`config.mk`:
```
export PLATFORM = asap7
export DESIGN_NAME = conv_pe_row
export DESIGN_NICKNAME = d
export VERILOG_FILES = /design/src/rtl/conv_pe_row.sv
export SDC_FILE = /design/constraint.sdc
export NUM_CORES = 2
export LEC_CHECK = 0
export ABC_AREA = 1
export BUFFER_PORTS_ARGS = -buffer_cell BUFx4_ASAP7_75t_R
export CORE_ASPECT_RATIO = 0.75
export CORE_MARGIN = 1
export CORE_UTILIZATION = 34
export CORNER = WC
export DETAILED_ROUTE_END_ITERATION = 16
export PLACE_DENSITY = 0.61
export SLEW_MARGIN = 20
export SYNTH_ARGS = -nofsm -noshare
export SYNTH_HDL_FRONTEND = slang
export SYNTH_SLANG_ARGS = --single-unit
```
`constraint.sdc`:
```
# times in ps, capacitances in fF
create_clock -name clk -period 1690 [get_ports clk]
set_clock_uncertainty 20 [all_clocks]
set_input_delay 338 -clock clk [delete_from_list [all_inputs] [get_ports clk]]
set_output_delay 338 -clock clk [all_outputs]
set_load 5 [all_outputs]
```
`src/rtl/conv_pe_row.sv`:
```
// Row-convolution PE: TAPS signed weights against a sliding feature window, plus incoming psum.
// Two-stage valid/ready pipeline with saturating result; rows chain vertically into KxK kernels.
module conv_pe_row #(
    parameter int unsigned DATA_BITS     = 16,
    parameter int unsigned INTERNAL_BITS = 32,
    parameter int unsigned TAPS          = 3
) (
    input  logic                     clk,
    input  logic                     rst,
    input  logic                     clear,
    input  logic                     w_load,
    input  logic [DATA_BITS-1:0]     w_in,
    input  logic                     if_valid,
    output logic                     if_ready,
    input  logic [DATA_BITS-1:0]     if_in,
    input  logic [INTERNAL_BITS-1:0] psum_in,
    output logic                     out_valid,
    input  logic                     out_ready,
    output logic [INTERNAL_BITS-1:0] result,
    output logic                     sat_flag,
    output logic                     weights_ok
);

    localparam int unsigned PROD_W  = 2 * DATA_BITS;
    localparam int unsigned CNT_W   = $clog2(TAPS + 1);
    localparam int unsigned SUM_W_A = INTERNAL_BITS + $clog2(TAPS) + 1;
    localparam int unsigned SUM_W_B = PROD_W + $clog2(TAPS) + 1;
    localparam int unsigned SUM_W   = (SUM_W_A > SUM_W_B) ? SUM_W_A : SUM_W_B;
    localparam int unsigned UP_W    = SUM_W - INTERNAL_BITS + 1;

    typedef enum logic [1:0] {
        W_LOAD = 2'd0,
        FILL   = 2'd1,
        RUN    = 2'd2
    } state_t;

    state_t                          state_q;
    logic [CNT_W-1:0]                w_cnt_q;
    logic [CNT_W-1:0]                fill_cnt_q;
    logic signed [DATA_BITS-1:0]     w_q    [TAPS];
    logic signed [DATA_BITS-1:0]     f_q    [TAPS];
    logic signed [DATA_BITS-1:0]     win_c  [TAPS];
    logic signed [PROD_W-1:0]        prod_c [TAPS];
    logic signed [PROD_W-1:0]        prod_q [TAPS];
    logic signed [INTERNAL_BITS-1:0] psum_q;
    logic                            v1_q;
    logic                            out_valid_q;
    logic [INTERNAL_BITS-1:0]        result_q;
    logic                            sat_q;

    logic                            en_c;
    logic                            hs_c;
    logic                            issue_c;
    logic signed [SUM_W-1:0]         sum_c;
    logic [UP_W-1:0]                 upper_c;
    logic                            ovf_c;
    logic [INTERNAL_BITS-1:0]        sat_val_c;

    // Flow control: a stalled output freezes both stages and the input.
    always_comb begin
        en_c     = !out_valid_q || out_ready;
        if_ready = (state_q != W_LOAD) && en_c && !w_load && !clear;
        hs_c     = if_valid && if_ready;
        issue_c  = hs_c && ((state_q == RUN) ||
                            ((state_q == FILL) && (fill_cnt_q == CNT_W'(TAPS - 1))));
    end

    // Window as it will look after the incoming beat shifts in at index 0.
    always_comb begin
        win_c[0] = $signed(if_in);
        for (int i = 1; i < int'(TAPS); i++) begin
            win_c[i] = f_q[i-1];
        end
        for (int i = 0; i < int'(TAPS); i++) begin
            prod_c[i] = PROD_W'(w_q[i]) * PROD_W'(win_c[i]);
        end
    end

    // Wide accumulate, then clamp when the bits above the result width disagree with its sign.
    always_comb begin
        sum_c = SUM_W'(psum_q);
        for (int i = 0; i < int'(TAPS); i++) begin
            sum_c = sum_c + SUM_W'(prod_q[i]);
        end
        upper_c = sum_c[SUM_W-1:INTERNAL_BITS-1];
        ovf_c   = !((&upper_c) || !(|upper_c));
        if (!ovf_c) begin
            sat_val_c = sum_c[INTERNAL_BITS-1:0];
        end else if (sum_c[SUM_W-1]) begin
            sat_val_c = {1'b1, {(INTERNAL_BITS-1){1'b0}}};
        end else begin
            sat_val_c = {1'b0, {(INTERNAL_BITS-1){1'b1}}};
        end
    end

    // Later assignments take priority: clear overrides the pipeline, a mid-run w_load overrides clear.
    always_ff @(posedge clk or posedge rst) begin
        if (rst) begin
            state_q     <= W_LOAD;
            w_cnt_q     <= '0;
            fill_cnt_q  <= '0;
            psum_q      <= '0;
            v1_q        <= 1'b0;
            out_valid_q <= 1'b0;
            result_q    <= '0;
            sat_q       <= 1'b0;
            for (int i = 0; i < int'(TAPS); i++) begin
                w_q[i]    <= '0;
                f_q[i]    <= '0;
                prod_q[i] <= '0;
            end
        end else begin
            if (en_c) begin
                for (int i = 0; i < int'(TAPS); i++) begin
                    prod_q[i] <= prod_c[i];
                end
                psum_q      <= $signed(psum_in);
                v1_q        <= issue_c;
                result_q    <= sat_val_c;
                out_valid_q <= v1_q;
                if (v1_q && ovf_c) begin
                    sat_q <= 1'b1;
                end
            end

            if (hs_c) begin
                f_q[0] <= $signed(if_in);
                for (int i = 1; i < int'(TAPS); i++) begin
                    f_q[i] <= f_q[i-1];
                end
            end

            case (state_q)
                W_LOAD: begin
                    if (w_load) begin
                        w_q[0] <= $signed(w_in);
                        for (int i = 1; i < int'(TAPS); i++) begin
                            w_q[i] <= w_q[i-1];
                        end
                        if (w_cnt_q == CNT_W'(TAPS - 1)) begin
                            state_q    <= FILL;
                            w_cnt_q    <= '0;
                            fill_cnt_q <= '0;
                        end else begin
                            w_cnt_q <= w_cnt_q + CNT_W'(1);
                        end
                    end
                end
                FILL: begin
                    if (issue_c) begin
                        state_q    <= RUN;
                        fill_cnt_q <= '0;
                    end else if (hs_c) begin
                        fill_cnt_q <= fill_cnt_q + CNT_W'(1);
                    end
                end
                default: begin
                end
            endcase

            if (clear) begin
                fill_cnt_q  <= '0;
                v1_q        <= 1'b0;
                out_valid_q <= 1'b0;
                sat_q       <= 1'b0;
                for (int i = 0; i < int'(TAPS); i++) begin
                    f_q[i] <= '0;
                end
                if (state_q != W_LOAD) begin
                    state_q <= FILL;
                end
            end

            if (w_load && (state_q != W_LOAD)) begin
                w_q[0] <= $signed(w_in);
                for (int i = 1; i < int'(TAPS); i++) begin
                    w_q[i] <= w_q[i-1];
                end
                state_q     <= W_LOAD;
                w_cnt_q     <= CNT_W'(1);
                fill_cnt_q  <= '0;
                v1_q        <= 1'b0;
                out_valid_q <= 1'b0;
            end
        end
    end

    assign out_valid  = out_valid_q;
    assign result     = result_q;
    assign sat_flag   = sat_q;
    assign weights_ok = (state_q != W_LOAD);

endmodule

```
==> impl_metrics.ini <==
[placement]
placed_cells = 6197
portBuffers = 105
gp_congestion = 0.6323
dp_slack_ps = 19.39
dp_hpwl_um = 13380

[finish]
nets = 6696
area_growth_pct = 4.666
final_common_cell = INVx1
final_cell_mix = INVx1, NOR2x1, FAx1
utilization = 0.3575
num_antenna_cells = 0
drive_gt1_frac = 0.2092
finalNonFillerCells = 6229

[worst_setup_path]
crit_path_max_fanout = 9
crit_chain = BUFx4 > INVx1 > NOR2x1 > AO21x1 > INVx1 > FAx1 > FAx1 > INVx1 > FAx1 > INVx1 > FAx1 > INVx1 > FAx1 > XOR2x2 > AND2x2 > AND2x2 > AO221x1 > AOI21x1 > INVx1 > OAI21x1 > NAND2x1 > AOI21x1
critPathLaunchType = primary input
crit_top_cell = INVx1
worstRegToRegCells = 22
cp.required_ps = 1737
r2r_setup_slack_ps = 169
cp-endpoint = prod_q[95]
cp-end-kind = register
path_class = in2reg
reg2reg_to = prod_q[62]
worstReg2RegStart = w_q[31]
cp.arrival_ps = 1611
crit_slowest_cell = FAx1
cpLargestDelayFamily = adder cells
cp_num_buf_inv = 7
cp_num_cells = 22
cpPeakStageDelay_ps = 146
startpoint = if_in[8]

[timing]
timing.final.crit_period_ps = 1564
slew_headroom = 0.2009
tns_ps = 0
slew_viol_final = 0
hold_viol = 0
worst_pin_slew_ps = 255.7
rsz0062_at_grt = no
setup_viol_count_final = 0
fmax_mhz = 639.5
setup_ws_ps = 126.2
fin_crit_sh = 0.9253

[clocking]
cts.path.max_buffers = 3
cts_made_buffers = 17
post-cts-setup-buffers = 0
path_clk_slew_ps = 21
ctsResizeCount = 0
clock_sinks = 249
root_buffer = BUFx16f
clkLatencyLatePin_ps = 111
h-tree-depth = 1
cts_tree = built
cts.hold.buffers_added = 0

[synth]
ys_warn_count = 1
seq_area_frac_synth = 0.1488
synthCells = 5652
async_reset_ff_frac = 1.000
yosysUniqueCellTypes = 47
avgSynthCellArea_um2 = 0.1122
netlist_area_um2 = 634.3
ys_ff_latch = 249
ys.flop_type = DFFASRHQNx1

[power_and_ir_drop]
power_frac_comb = 0.861
p_sw_uw = 1246
finalPower_uw = 2564
p_leak_uw = 7.464
p_per_area_nw_per_um2 = 3862
clock_power_share = 0.054
vdd_drop_max_uv = 6286
p_int_uw = 1310
seqPwrFrac = 0.085
swShare = 0.4860

[worst_hold_path]
hold_class = reg2reg
holdPathStages = 1

[floorplanning]
chipWidth_um = 51.88
start_util = 0.3416
die-area_um2 = 2044
rows = 138
coreArea_um2 = 1857
ioPinCount = 106
die_h_um = 39.41

[route]
first_iter_violations = 1208
viasPerCell = 6.924
wirelength_um = 15250
vias = 43130
drt_first_pass_iters = 4
routedWlPerCell_um = 2.449
drc_errors = 0
antenna_left = 0

[global_routing]
grt_pass1_vias = 39540
gr-usage-all-layers = 0.09029
grt_overflow = 0
grt_pass1_wl_um = 23330
grt_max_degree = 92

[status]
run_status = complete, no violations

[run]
cap_violations = 0
[cell type report]
| class | count | area [um^2] |
|---|---|---|
| clock buffer | 21 | 7.480 |
| clock inverter | 9 | 1.706 |
| fill | 8937 | 1193 |
| inverter | 1572 | 69.17 |
| multi-input combinational | 3544 | 448.7 |
| sequential | 249 | 94.39 |
| tap | 346 | 10.09 |
| tie | 249 | 10.89 |
| timing repair buffer | 239 | 21.46 |
[per-stage QoR]
step,hold slack (ps),instance area [um^2]
after global placement,62.86,653.9
after floorplan,59.20,645.2
after global routing,66.15,663.9
after detailed placement,63.49,654.1
after CTS,63.58,663.3
final,63.49,663.9
[cells by family after synthesis]
kind of cell | synth area share
and+or+nand+nor | 0.2265
adders and majority gates | 0.2472
other | 0.00006895
AOI/OAI and AO/OA | 0.1124
xor gates and xnor gates | 0.1214
DFF | 0.1488
buffers and inverters | 0.1437
[sequential cells by signal (all words and copies together), names as in the netlist]
register	count
f_q	32
fill_cnt_q	2
out_valid	1
prod_q	96
psum_q	32
result	32
sat_flag	1
state_q	2
v1_q	1
w_cnt_q	2
w_q	48
[power groups by stage]
stage | logic (uW) | registers [uW] | clock network [uW]
after floorplan | 1960 | 208 | 0
after global placement | 2200 | 221 | 0
after detailed placement | 2210 | 221 | 0
after CTS | 2210 | 218 | 140
after global routing | 2330 | 221 | 145
final | 2210 | 219 | 139
[synth_stat cells (all sizes together) (3+ instances only)]
cell type	count	area, um^2
OAI21	109	12.71
OAI22	10	1.458
BUF	286	22.09
AO221	13	1.895
AOI22	3	0.4374
XOR2	406	65.19
AO32	55	6.415
NOR3	7	1.254
AOI21	124	14.46
OR3	15	1.312
INV	1572	69.07
AO22	12	1.575
OA21	31	3.164
XNOR2	73	11.80
MAJ	22	2.887
AOI221	3	0.6124
AO21	320	28.01
NAND3	19	3.047
DFFASRHQN	249	94.39
AND2	391	34.26
AND3	41	3.718
AND4	4	0.4082
NAND2	162	14.23
FA	754	153.9
OR2	10	0.8748
NOR2	956	84.45
[worst min path at each step]
stage	startpoint	end	slack, ps
finish	prod_q[22]	prod_q[22]	63
floorplan	prod_q[22]	prod_q[22]	59
global route	prod_q[1]	prod_q[1]	66
global placement	prod_q[22]	prod_q[22]	63
CTS	prod_q[22]	prod_q[22]	64
detailed placement	prod_q[22]	prod_q[22]	63
[routing by layer]
| metal | part of all wire | track usage | routed length [um] |
|---|---|---|---|
| M2 | 0.38 | 0.2347 | 5806 |
| M3 | 0.44 | 0.1644 | 6785 |
| M4 | 0.16 | 0.03759 | 2409 |
| M5 | 0.016 | 0.007727 | 242 |
| M6 | 0.00020 | 0.0002080 | 3 |
| M7 | 0.00026 | 0 | 4 |
Note: power is estimated with default switching activity, not from simulation.
